### src/rtl/led_out_pkg.sv
// Shared types and default constants for the LED blink output block.
// The state encoding is shared by every channel instance; the defaults
// match a 50 MHz clock with a 40 Hz timebase.
package led_out_pkg;

  typedef enum logic [1:0] {
    IDLE = 2'd0,
    ON   = 2'd1,
    GAP  = 2'd2
  } state_t;

  localparam int CYCLE_DEF     = 1250000;  // clk cycles per tick
  localparam int N_DEF         = 3;        // LED channels
  localparam int ON_TICKS_DEF  = 4;        // lit ticks per blink
  localparam int OFF_TICKS_DEF = 4;        // dark ticks after each blink
  localparam int MAX_PEND_DEF  = 7;        // queued requests per channel

endpackage

### src/rtl/led_ch.sv
// One LED channel: saturating request counter, IDLE/ON/GAP blink FSM with
// a tick-based phase counter, and a registered overflow pulse.
// Ports:
//   clk, rst  - clock, synchronous active-high reset
//   tick      - one-cycle timebase strobe shared by all channels
//   pulse     - one-cycle blink request
//   led_n     - active-low LED drive (registered)
//   busy      - blinking or requests pending
//   ovf       - one-cycle pulse: a request was dropped (queue full)
module led_ch
  import led_out_pkg::*;
#(
  parameter int ON_TICKS  = ON_TICKS_DEF,
  parameter int OFF_TICKS = OFF_TICKS_DEF,
  parameter int MAX_PEND  = MAX_PEND_DEF
) (
  input  logic clk,
  input  logic rst,
  input  logic tick,
  input  logic pulse,
  output logic led_n,
  output logic busy,
  output logic ovf
);

  localparam int PW   = $clog2(MAX_PEND + 1);
  localparam int PMAX = (ON_TICKS > OFF_TICKS) ? ON_TICKS : OFF_TICKS;
  localparam int PHW  = $clog2(PMAX + 1);

  state_t          state, state_nxt;
  logic [PHW-1:0]  ph, ph_nxt;
  logic [PW-1:0]   pend;
  logic            take;   // a blink starts this cycle and consumes a request

  always_comb begin
    state_nxt = state;
    ph_nxt    = ph;
    take      = 1'b0;
    if (tick) begin
      case (state)
        IDLE: begin
          if (pend != '0) begin
            state_nxt = ON;
            ph_nxt    = '0;
            take      = 1'b1;
          end
        end
        ON: begin
          if (ph == PHW'(ON_TICKS - 1)) begin
            state_nxt = GAP;
            ph_nxt    = '0;
          end else begin
            ph_nxt = ph + PHW'(1);
          end
        end
        GAP: begin
          if (ph == PHW'(OFF_TICKS - 1)) begin
            ph_nxt = '0;
            // Chain straight into the next blink when work is queued.
            if (pend != '0) begin
              state_nxt = ON;
              take      = 1'b1;
            end else begin
              state_nxt = IDLE;
            end
          end else begin
            ph_nxt = ph + PHW'(1);
          end
        end
        default: begin
          state_nxt = IDLE;
          ph_nxt    = '0;
        end
      endcase
    end
  end

  always_ff @(posedge clk) begin
    if (rst) begin
      state <= IDLE;
      ph    <= '0;
      pend  <= '0;
      led_n <= 1'b1;
      ovf   <= 1'b0;
    end else begin
      state <= state_nxt;
      ph    <= ph_nxt;
      // Own flop tracking the ON state so the pin never sees decode glitches.
      led_n <= (state_nxt != ON);
      ovf   <= 1'b0;
      // Simultaneous request and consume cancel out, even when full.
      if (pulse && !take) begin
        if (pend == PW'(MAX_PEND)) ovf <= 1'b1;
        else                       pend <= pend + PW'(1);
      end else if (take && !pulse) begin
        pend <= pend - PW'(1);
      end
    end
  end

  assign busy = (state != IDLE) || (pend != '0);

endmodule

### src/rtl/led_out.sv
// LED blink output stage: N independent channels turning one-cycle event
// pulses into visible active-low blinks, paced by a shared timebase.
// Ports:
//   clk, rst        - clock, synchronous active-high reset
//   pulse_in[N-1:0] - one-cycle blink requests
//   led_n[N-1:0]    - active-low LED drives (registered)
//   busy[N-1:0]     - channel blinking or has pending requests
//   ovf[N-1:0]      - one-cycle pulse when a request was dropped
module led_out
  import led_out_pkg::*;
#(
  parameter int CYCLE     = CYCLE_DEF,
  parameter int N         = N_DEF,
  parameter int ON_TICKS  = ON_TICKS_DEF,
  parameter int OFF_TICKS = OFF_TICKS_DEF,
  parameter int MAX_PEND  = MAX_PEND_DEF
) (
  input  logic         clk,
  input  logic         rst,
  input  logic [N-1:0] pulse_in,
  output logic [N-1:0] led_n,
  output logic [N-1:0] busy,
  output logic [N-1:0] ovf
);

  localparam int TW = $clog2(CYCLE + 1);

  logic [TW-1:0] tcnt;
  logic          tick;

  assign tick = (tcnt == TW'(CYCLE - 1));

  always_ff @(posedge clk) begin
    if (rst)       tcnt <= '0;
    else if (tick) tcnt <= '0;
    else           tcnt <= tcnt + TW'(1);
  end

  for (genvar i = 0; i < N; i++) begin : g_ch
    led_ch #(
      .ON_TICKS (ON_TICKS),
      .OFF_TICKS(OFF_TICKS),
      .MAX_PEND (MAX_PEND)
    ) u_ch (
      .clk  (clk),
      .rst  (rst),
      .tick (tick),
      .pulse(pulse_in[i]),
      .led_n(led_n[i]),
      .busy (busy[i]),
      .ovf  (ovf[i])
    );
  end

endmodule

### config.mk
export PLATFORM = asap7
export DESIGN_NAME = led_out
export DESIGN_NICKNAME = d
export VERILOG_FILES = /design/src/rtl/led_out_pkg.sv /design/src/rtl/led_ch.sv /design/src/rtl/led_out.sv
export SDC_FILE = /design/constraint.sdc
export NUM_CORES = 1
export LEC_CHECK = 0
export ABC_AREA = 1
export BUFFER_PORTS_ARGS = -buffer_cell BUFx3_ASAP7_75t_R
export CORE_MARGIN = 1.5
export CORE_UTILIZATION = 45
export CORNER = BC
export DETAILED_ROUTE_END_ITERATION = 10
export PLACE_DENSITY = 0.71
export SYNTH_ARGS = -nofsm -noshare
export SYNTH_HDL_FRONTEND = slang
export SYNTH_SLANG_ARGS = --single-unit
export TNS_END_PERCENT = 30
### constraint.sdc
# times in ps, capacitances in fF
create_clock -name clk -period 190 [get_ports clk]
set_input_delay 19 -clock clk [delete_from_list [all_inputs] [get_ports clk]]
set_output_delay 19 -clock clk [all_outputs]
set_load 2 [all_outputs]
==> results of run 1 <==
[final timing paths]
| check | cells after the start | slack (ps) | end | from |
|---|---|---|---|---|
| worst max-delay path | 10 | -19 | g_ch[1].u_ch.pend[0]$_SDFFE_PP0P_ | tcnt[9]$_SDFF_PP0_ |
| worst min-delay path | 5 | 7 | g_ch[1].u_ch.pend[2]$_SDFFE_PP0P_ | pulse_in[1] |
| worst max register to register | 10 | -19 | g_ch[1].u_ch.pend[0]$_SDFFE_PP0P_ | tcnt[9]$_SDFF_PP0_ |
| worst min register to register | 2 | 46 | g_ch[2].u_ch.ph[2]$_SDFFE_PP0P_ | g_ch[2].u_ch.ph[2]$_SDFFE_PP0P_ |
[metal layers]
| layer | GRT usage | vias up | share of wire |
|---|---|---|---|
| M7 | 0 | - | 0 |
| M6 | 0 | 0 | 0 |
| M5 | 0.0111 | 0 | 0.015 |
| M4 | 0.0139 | 9 | 0.037 |
| M3 | 0.114 | 51 | 0.50 |
| M2 | 0.116 | 1571 | 0.44 |
| M1 | - | 1324 | - |
[cell usage in the layout (no fill, tap or decap), drive strengths merged]
cell    count
OR4         7
XOR2        5
DFFHQN     51
OAI22       1
NAND3      11
XNOR2       3
AND4        4
NOR3        6
AO21       15
INV        59
OA211       2
AND3       19
BUF       102
AND2       19
NAND2      59
OA21        7
OR2         3
AOI21      10
NOR2       56
OAI21      20
[sequential cells by signal, summed over array words and instances (netlist names)]
name and flops:
g_ch.u_ch.state 6, g_ch.u_ch.ph 9, g_ch.u_ch.pend 9, g_ch.u_ch.led_n 3, g_ch.u_ch.ovf 3, tcnt 21
[worst min-delay path, cell delays in order]
cell and delay [ps]:
BUFx3 13, NAND3x1 11, NAND2x1 7, AOI21x1 7, NOR2x1 6
[synthesized netlist by cell type, drive strengths merged]
cell    instances
NAND2          59
INV            58
NOR2           56
DFFHQN         51
OAI21          20
AND2           19
AND3           19
AO21           15
BUF            13
NAND3          11
AOI21          10
OA21            7
OR4             7
NOR3            6
XOR2            5
AND4            4
OR2             3
XNOR2           3
OA211           2
OAI22           1
[power breakdown]
part	internal (mW)	switching, mW	total, mW
Combinational	0.0774	0.0923	0.170
Sequential	0.420	0.00865	0.428
Clock	0.0878	0.135	0.223
[kinds of logic after synthesis]
family,after synthesis,share of synthesized area
flops,51,0.336
buf+inv,71,0.0832
xor+xnor,8,0.0289
simple gates,184,0.419
compound gates,55,0.133
[timing repair]
item / 4_1_cts / 5_1_grt
hold endpoints to repair: 10 / 3
gates resized for setup: 11 / 4
pin swaps: 23 / 3
endpoints found under the setup margin: 45 / 51
hold buffers: 7 / 1
setup buffers: 4 / 0
[stage by stage]
stage	area [um^2]	total power, mW	TNS, ps	std cells	hold WS, ps
final	55.4	0.821	-478	531	6.82
after global routing	55.4	0.846	-886	531	3.98
after CTS	55.2	0.825	-469	530	0.210
after detailed placement	53.2	0.609	-451	511	35.8
after global placement	53.2	0.608	-342	511	35.7
after floorplan	44.7	0.570	-264	369	19.1
[final cells by class]
cell class	count	area (um^2)
inverters	58	2.74
clock inverters	1	0.0729
repair buffers	95	8.60
multi-input cells	247	26.3
clock buffers	7	0.714
fillers	521	40.6
well taps	72	2.10
flip-flops and latches	51	14.9
==> results.md, run 1 <==
- Clock Skew: approximately 6.1 ps
- First-pass GRT wire length: 1.19 mm
- Max incr delay on CP: 47 ps
- Dpl ws: -17.7 ps
- H-tree depth: 2
- Share of cells above drive strength 1: 0.381
- Post-route ant nets: 0
- Critical path arrival: 243 ps
- # rows: 36
- WS Path Type: reg2reg
- Minimum clock period: 209 ps
- Die area: 167 um^2
- Clk root buf: BUFx2
- Post-Synthesis Cells: 369
- CP endpoint kind: flop
- Total Routing Usage GR: 0.0528
- Initial drt markers: 35
- VDD IR max: 4.58 mV
- Fin. Hold Viols: 0
- Vias: 2955
- Post-synth cell types: 27
- CP Cell Sequence: BUFx3 -> NOR2x1 -> NAND2x1 -> NOR2x1 -> NAND2x2 -> NOR3x1 -> NAND2x1 -> OAI21x1 -> AND2x2 -> NOR2x2
- CP Launch Type: flop
- Wire length on M2: 302 um
- Yosys reg bits: 51
- Top cell type's share of synthesized area: 0.336
- Largest net degree at the start of global routing: 16
- IO Port Bufs: 13
- Worst path slowest cell: DFFHQNx1
- Total wire length: 682 um
- Residual DRC: 0
- Max-cap check violation count: 0
- Leakage: 39.8 nW
- Req. time, crit path: 224 ps
- Final setup viols: 43
- Synth area leader: DFFHQNx1
- Slew Limit Fails: 0
- Outcome: finished, violations left
- Die Ht: 12.9 um
- Synth Area per Inst: ~0.12 um^2
- Synthesized area: between 40 and 50 um^2
- M3 WL: 343 um
- Final cell utilization of the core: 0.577
- Die width: 12.9 um
- Vias per cell: 5.56
- Worst skew pair latency: 44 ps
- CTS tree: done
- Seq/Total Area, Yosys: 0.336
- Cell family with most CP delay: simple AND/OR/NAND/NOR gates
- Vias in the first global route: 2940
- Synth Net Count: 374
- WL M4: 25 um
- WL/cell: 1.28 um
- Worst slew pin tran: between 70 and 80 ps
- Part of the cycle the worst path needs: 1.10
- Worst Hold Class: in2reg
- Global route total overflow: 0
- Synth-to-layout area growth: 25.1%
- FMAX: around 4800 MHz
- Starting Density: 0.461
- Clock Path Buffers: 2
- Diode count: 0
- Crit path max fanout: 5
- RSZ-0062 raised after global routing: true
- Worst path bufs/invs: 1
- Final #Nets: 463
- Core area: 96.1 um^2
- Post-route setup slack: -19.1 ps
- Synth area leaders: DFFHQNx1 34%, NAND2x1 11%, NOR2x1 9.5%, OAI21x1 5.3%, INVx1 5.0%
- Failing checks: negative setup slack
- I/O pin cnt: 14
- Final GP Congestion: 0.528
- CTS sink count: 51
- Clock slew at reported path FFs: ~36 ps
- Drt first pass iters: 3
- Yosys Warn Count: 1
- Cell Pwr Density: between 10000 and 15000 nW/um^2
- Dpl hpwl: between 500 and 600 um
- Number of buffers created by CTS: 5
- Rel. slew slack: 0.751
Note: power is estimated with default switching activity, not from simulation.
==> run 2, diff against run 1 <==
TNS_END_PERCENT = not set   (was 30)
==> run 2 against run 1 <==
Compared with the run above: the flow still finishes with violations (negative setup slack); hold slack improved by 5.7 ps; wire length increased by 0.59%; final cell count increased by 3.4%; non-clock buffer count increased by 17; sequential power about the same; total power about the same; critical path depth decreased by 1; clock power decreased by 5%; sequential cell count unchanged; cell area increased by 4.0%; critical endpoint unchanged; largest power group unchanged.
==> results.md, run 2 (synthesis gave the netlist of run 1 again) <==
- RSZ-0062 raised after global routing: true
- Dpl hpwl: 562 um (+2.4%)
- Worst Hold Class: in2reg
- M3 WL: 359 um (+4.7%)
- Vias per cell: 5.61 (+0.78%)
- Finished Cell Area: 57.6 um^2 (+4.0%)
- Pwr Total: 0.822 mW (about the same)
- Die Ht: 12.9 um (unchanged)
- Total Routing Usage GR: 0.0541 (+0.00123)
- Fill cells: 504 (-3.3%)
- Dpl cell area: 53.6 um^2 (+0.74%)
- Die area: 167 um^2 (unchanged)
- Top Registers: tcnt: 21 flops, g_ch.u_ch.pend: 9 flops, g_ch.u_ch.ph: 9 flops
- Wire length on M2: 291 um (-3.6%)
- CTS tree: done
- Max-cap check violation count: 0 (unchanged)
- Worst path bufs/invs: 1 (unchanged)
- Inst Count DP: 512 (+0.20%)
- # rows: 36 (unchanged)
- Rel. slew slack: 0.781 (+0.0302)
- Reg with most FFs: tcnt
- Final setup viols: 39 (-9.3%)
- CP Cell Sequence: NOR2x2 -> NAND3x2 -> BUFx6f -> NOR2x2 -> NAND3x2 -> NAND2x1 -> OAI21x1 -> OAI21x1 -> NOR2x2
- Share of cells above drive strength 1: 0.409 (+0.0275)
- WS Path Type: reg2reg
- Hold WS: 12.5 ps (+5.71 ps)
- Fin. Hold Viols: 0 (unchanged)
- CTS sink count: 51 (unchanged)
- Starting Density: 0.461 (unchanged)
- Max reg flops: 21 (unchanged)
- Layout Cells excl Fill: 549 (+3.4%)
- FMAX: 4930 MHz (+3.0%)
- Max incr delay on CP: 49 ps (+2 ps)
- Drt first pass iters: 2 (-1)
- Total wire length: 686 um (+0.59%)
- VDD IR max: 5.24 mV (+14%)
- Part of the cycle the worst path needs: 1.07 (-0.0324)
- Slew Limit Fails: 0 (unchanged)
- Worst slew pin tran: 69.9 ps (-9.66 ps)
- Req. time, crit path: 223 ps (about the same)
- Crit path max fanout: 6 (+1)
- Cell family with most CP delay: simple AND/OR/NAND/NOR gates
- CP Launch Type: flop
- Largest net degree at the start of global routing: 15 (-1)
- Residual DRC: 0 (unchanged)
- Clk root buf: BUFx2
- Clock slew at reported path FFs: 33 ps (-4 ps)
- Dpl ws: -12.9 ps (+4.77 ps)
- Cell Pwr Density: 14300 nW/um^2 (-3.7%)
- Vias: 3079 (+4.2%)
- Clock Skew: 4.07 ps (-2.00 ps)
- Worst reg2reg setup slack: -13 ps (+6 ps)
- Final #Nets: 481 (+3.9%)
- Minimum clock period: 203 ps (-6.15 ps)
- Outcome: finished, violations left
- Cell mode on critical path: NOR2x2
- Vias in the first global route: 3108 (+5.7%)
- IO Port Bufs: 13 (unchanged)
- Post-route setup slack: -12.9 ps (+6.15 ps)
- CP endpoint kind: flop
- H-tree depth: 2 (unchanged)
- I/O pin cnt: 14 (unchanged)
- First-pass GRT wire length: 1.23 mm (+3.1%)
- Worst path slowest cell: DFFHQNx1
- Failing checks: negative setup slack
- Die width: 12.9 um (unchanged)
- Initial drt markers: 35 (unchanged)
- Leading cell type in the layout, fill and taps excluded: BUFx3
- Number of buffers created by CTS: 5 (unchanged)
- Core area: 96.1 um^2 (unchanged)
- Commonest cells after routing, fill and taps aside: 91 x BUFx3, 51 x NAND2x1, 48 x INVx1, 48 x DFFHQNx1, 47 x NOR2x1
- Final GP Congestion: 0.524 (-0.61%)
- Final cell utilization of the core: 0.600 (+0.0229)
- Worst skew pair latency: 43 ps (-2 ps)
- Clock Path Buffers: 2 (unchanged)
- Leakage: 42.6 nW (+6.9%)
- WL/cell: 1.25 um (-2.7%)
- Setup_tns: -250 ps (+228 ps)
- WL M4: 21 um (-16%)
- Post-route ant nets: 0 (unchanged)
- Critical path arrival: 236 ps (-8 ps)
- Global route total overflow: 0 (unchanged)
- Synth-to-layout area growth: 30.1%
- Diode count: 0 (unchanged)
-- run 2: cell type report --
class / count / area, um^2 / share of cell area
timing repair buffer: 112 / 10.4 / 0.181
multi-input combinational: 248 / 26.7 / 0.463
inverter: 58 / 2.77 / 0.0481
clock buffer: 8 / 0.744 / 0.0129
sequential: 51 / 14.9 / 0.259
tap: 72 / 2.10 / 0.0364
-- run 2: worst paths after layout --
| kind | start | end | depth (start not counted) |
|---|---|---|---|
| max | tcnt[1]$_SDFF_PP0_ | g_ch[1].u_ch.pend[0]$_SDFFE_PP0P_ | 9 |
| min reg2reg | g_ch[2].u_ch.ph[2]$_SDFFE_PP0P_ | g_ch[2].u_ch.ph[2]$_SDFFE_PP0P_ | 2 |
| max reg2reg | tcnt[1]$_SDFF_PP0_ | g_ch[1].u_ch.pend[0]$_SDFFE_PP0P_ | 9 |
| min | pulse_in[2] | g_ch[2].u_ch.ovf$_SDFF_PP0_ | 4 |
-- run 2: report_power, final --
group / switching, mW / leakage (nW) / internal (mW) / total [mW]
sequential: 0.00900 / 8.39 / 0.419 / 0.428
combinational: 0.0955 / 33.6 / 0.0855 / 0.181
clock: 0.127 / 0.533 / 0.0851 / 0.212
-- run 2: per-layer routing --
layer,track usage,vias up,share of wire
M7,0,-,0
M6,0,0,0
M5,0.0135,0,0.022
M4,0.0129,19,0.031
M3,0.120,59,0.52
M2,0.113,1638,0.42
M1,-,1363,-
-- run 2: worst register-to-register path, stage by stage, from the launching register on --
cell,delay (ps)
DFFHQNx1,49
NOR2x2,17
NAND3x2,16
BUFx6f,17
NOR2x2,19
NAND3x2,17
NAND2x1,12
OAI21x1,23
OAI21x1,15
NOR2x2,9
-- run 2: what timing repair did --
item,4_1_cts,5_1_grt
hold buffers,5,3
endpoints found under the setup margin,37,48
cloned,1,0
setup buffers,9,11
endpoints found under the hold margin,10,3
pin swaps,29,17
resized for setup,17,2
==> run 3, diff against run 2 <==
CORE_ASPECT_RATIO = 1.75   (was not set)
HOLD_SLACK_MARGIN = 12.0   (was not set)
==> run 3 against run 2 <==
Compared with the run above: the flow still finishes with violations (negative setup slack); global-route usage rose by 0.53 points; clock power rose by 7%; critical path type unchanged; critical path depth did not move; combinational power barely moved; final cell count rose by 4.2%; total power rose by 1.8%.
==> results.md, run 3 (synthesis gave the netlist of run 1 again) <==
- Outcome: finished, violations left
- Failing checks: negative setup slack
- Core area: 96.6 um^2 (+0.55%)
- Residual DRC: 0 (unchanged)
- Number of buffers created by CTS: 5 (unchanged)
- IO Port Bufs: 13 (unchanged)
- I/O pin cnt: 14 (unchanged)
- Final setup viols: 25 (-36%)
- Max reg flops: 21 (unchanged)
- Clock slew at reported path FFs: 20 ps (-12 ps)
- Synth-to-layout area growth: 30.9%
- H-tree depth: 2 (unchanged)
- Wire length on M2: 259 um (-11%)
- CP endpoint kind: flop
- # rows: 48 (+33%)
- Worst Hold Class: in2reg
- Dpl hpwl: 617 um (+9.8%)
- Layout Cells excl Fill: 572 (+4.2%)
- Fin. Hold Viols: 0 (unchanged)
- Slew Limit Fails: 0 (unchanged)
- M3 WL: 471 um (+31%)
- CTS tree: done
- Max-cap check violation count: 0 (unchanged)
- Part of the cycle the worst path needs: 1.05 (-0.0220)
- Drt first pass iters: 2 (unchanged)
- Final GP Congestion: 0.531 (+1.2%)
- First-pass GRT wire length: 1.32 mm (+7.1%)
- Reg with most FFs: tcnt
- Dpl cell area: 54.3 um^2 (+1.3%)
- Die width: 10.5 um (-19%)
- VDD IR max: 4.03 mV (-23%)
- Worst slew pin tran: 53.9 ps (-16.0 ps)
- Total wire length: 775 um (+13%)
- Worst skew pair latency: 44 ps (+2 ps)
- Uppermost layer routed: M5
- Pwr Total: 0.836 mW (+1.8%)
- Post-route setup slack: -8.73 ps (+4.18 ps)
- Clock Path Buffers: 2 (unchanged)
- Minimum clock period: 199 ps (-4.18 ps)
- Crit path max fanout: 6 (unchanged)
- CTS sink count: 51 (unchanged)
- Post-route ant nets: 0 (unchanged)
- Vias in the first global route: 3257 (+4.8%)
- Diode count: 0 (unchanged)
- Initial drt markers: 35 (unchanged)
- Clk root buf: BUFx4
- Vias per cell: 5.36 (-4.5%)
- Leading cell type in the layout, fill and taps excluded: BUFx3
- CP Launch Type: flop
- Clock Skew: 2.79 ps (-1.28 ps)
- Commonest cells after routing, fill and taps aside: 92 x BUFx3, 52 x NAND2x1, 49 x INVx1
- WS Path Type: reg2reg
- Hold WS: 14.1 ps (+1.59 ps)
- Total Routing Usage GR: 0.0594 (+0.00528)
- Leakage: 41.8 nW (-1.9%)
- FMAX: 5030 MHz (+2.1%)
- Finished Cell Area: 58.0 um^2 (+0.63%)
- RSZ-0062 raised after global routing: true
- Critical path arrival: 236 ps (about the same)
- Share of cells above drive strength 1: 0.408 (-0.00124)
- Starting Density: 0.459 (-0.00251)
- WL/cell: 1.35 um (+8.4%)
- Rel. slew slack: 0.831 (+0.0499)
- Vias: 3064 (-0.49%)
- Inst Count DP: 537 (+4.9%)
- Cell Pwr Density: 14400 nW/um^2 (+1.1%)
- Req. time, crit path: 227 ps (+4 ps)
- Top Registers: tcnt: 21 flops, g_ch.u_ch.pend: 9 flops, g_ch.u_ch.ph: 9 flops
- Final cell utilization of the core: 0.601 (about the same)
- Final #Nets: 480 (-0.21%)
- Global route total overflow: 0 (unchanged)
- Largest net degree at the start of global routing: 21 (+6)
- Die Ht: 16.1 um (+25%)
- Die area: 169 um^2 (+1.4%)
- WL M4: 25 um (+19%)
run 3: repair_timing:
action	4_1_cts	5_1_grt
gates cloned	1	0
setup endpoints to repair	28	42
resized for setup	5	9
hold buffers	11	0
pin swaps	11	20
setup buffers	9	6
hold endpoints to repair	14	0
run 3: through the flow:
stage	worst slack, ps	TNS (ps)
2_1_floorplan	-12.9	-235
3_3_place_gp	-16.8	-177
3_5_place_dp	-15.2	-214
4_1_cts	-8.84	-79.0
5_1_grt	-16.6	-356
6_report	-8.73	-83.8
run 3: layout make-up:
cell class / instances / area (um^2)
clock buffers: 8 / 0.816
fillers: 509 / 38.6
inverters: 58 / 2.76
multi-input cells: 248 / 26.7
flip-flops and latches: 51 / 14.9
well taps: 96 / 2.80
repair buffers: 111 / 10.0
run 3: critical path: stages (launching register included):
cell	delay [ps]
DFFHQNx1	47
NOR2x2	16
NAND3x2	18
BUFx6f	16
NOR2x2	19
NAND3x2	15
NAND2x1	12
OAI21x1	23
OAI21x1	15
NOR2x2	8
run 3: path summary, 6_finish.rpt:
kind | endpoint | start | slack, ps | depth (start not counted)
setup reg to reg | g_ch[0].u_ch.pend[0]$_SDFFE_PP0P_ | tcnt[2]$_SDFF_PP0_ | -9 | 9
setup / recovery | g_ch[0].u_ch.pend[0]$_SDFFE_PP0P_ | tcnt[2]$_SDFF_PP0_ | -9 | 9
hold / removal | tcnt[6]$_SDFF_PP0_ | rst | 14 | 4
hold reg to reg | g_ch[2].u_ch.ph[2]$_SDFFE_PP0P_ | g_ch[2].u_ch.ph[2]$_SDFFE_PP0P_ | 46 | 2
run 3: where the power goes:
| part | total [mW] | internal, mW | switching (mW) |
|---|---|---|---|
| Clock | 0.227 | 0.0956 | 0.131 |
| Sequential | 0.429 | 0.419 | 0.00969 |
| Combinational | 0.180 | 0.0843 | 0.0962 |
run 3: routing by layer:
| metal | up-vias | GRT usage |
|---|---|---|
| M7 | - | 0 |
| M6 | 0 | 0 |
| M5 | 0 | 0.0205 |
| M4 | 11 | 0.0131 |
| M3 | 52 | 0.150 |
| M2 | 1642 | 0.0976 |
| M1 | 1359 | - |
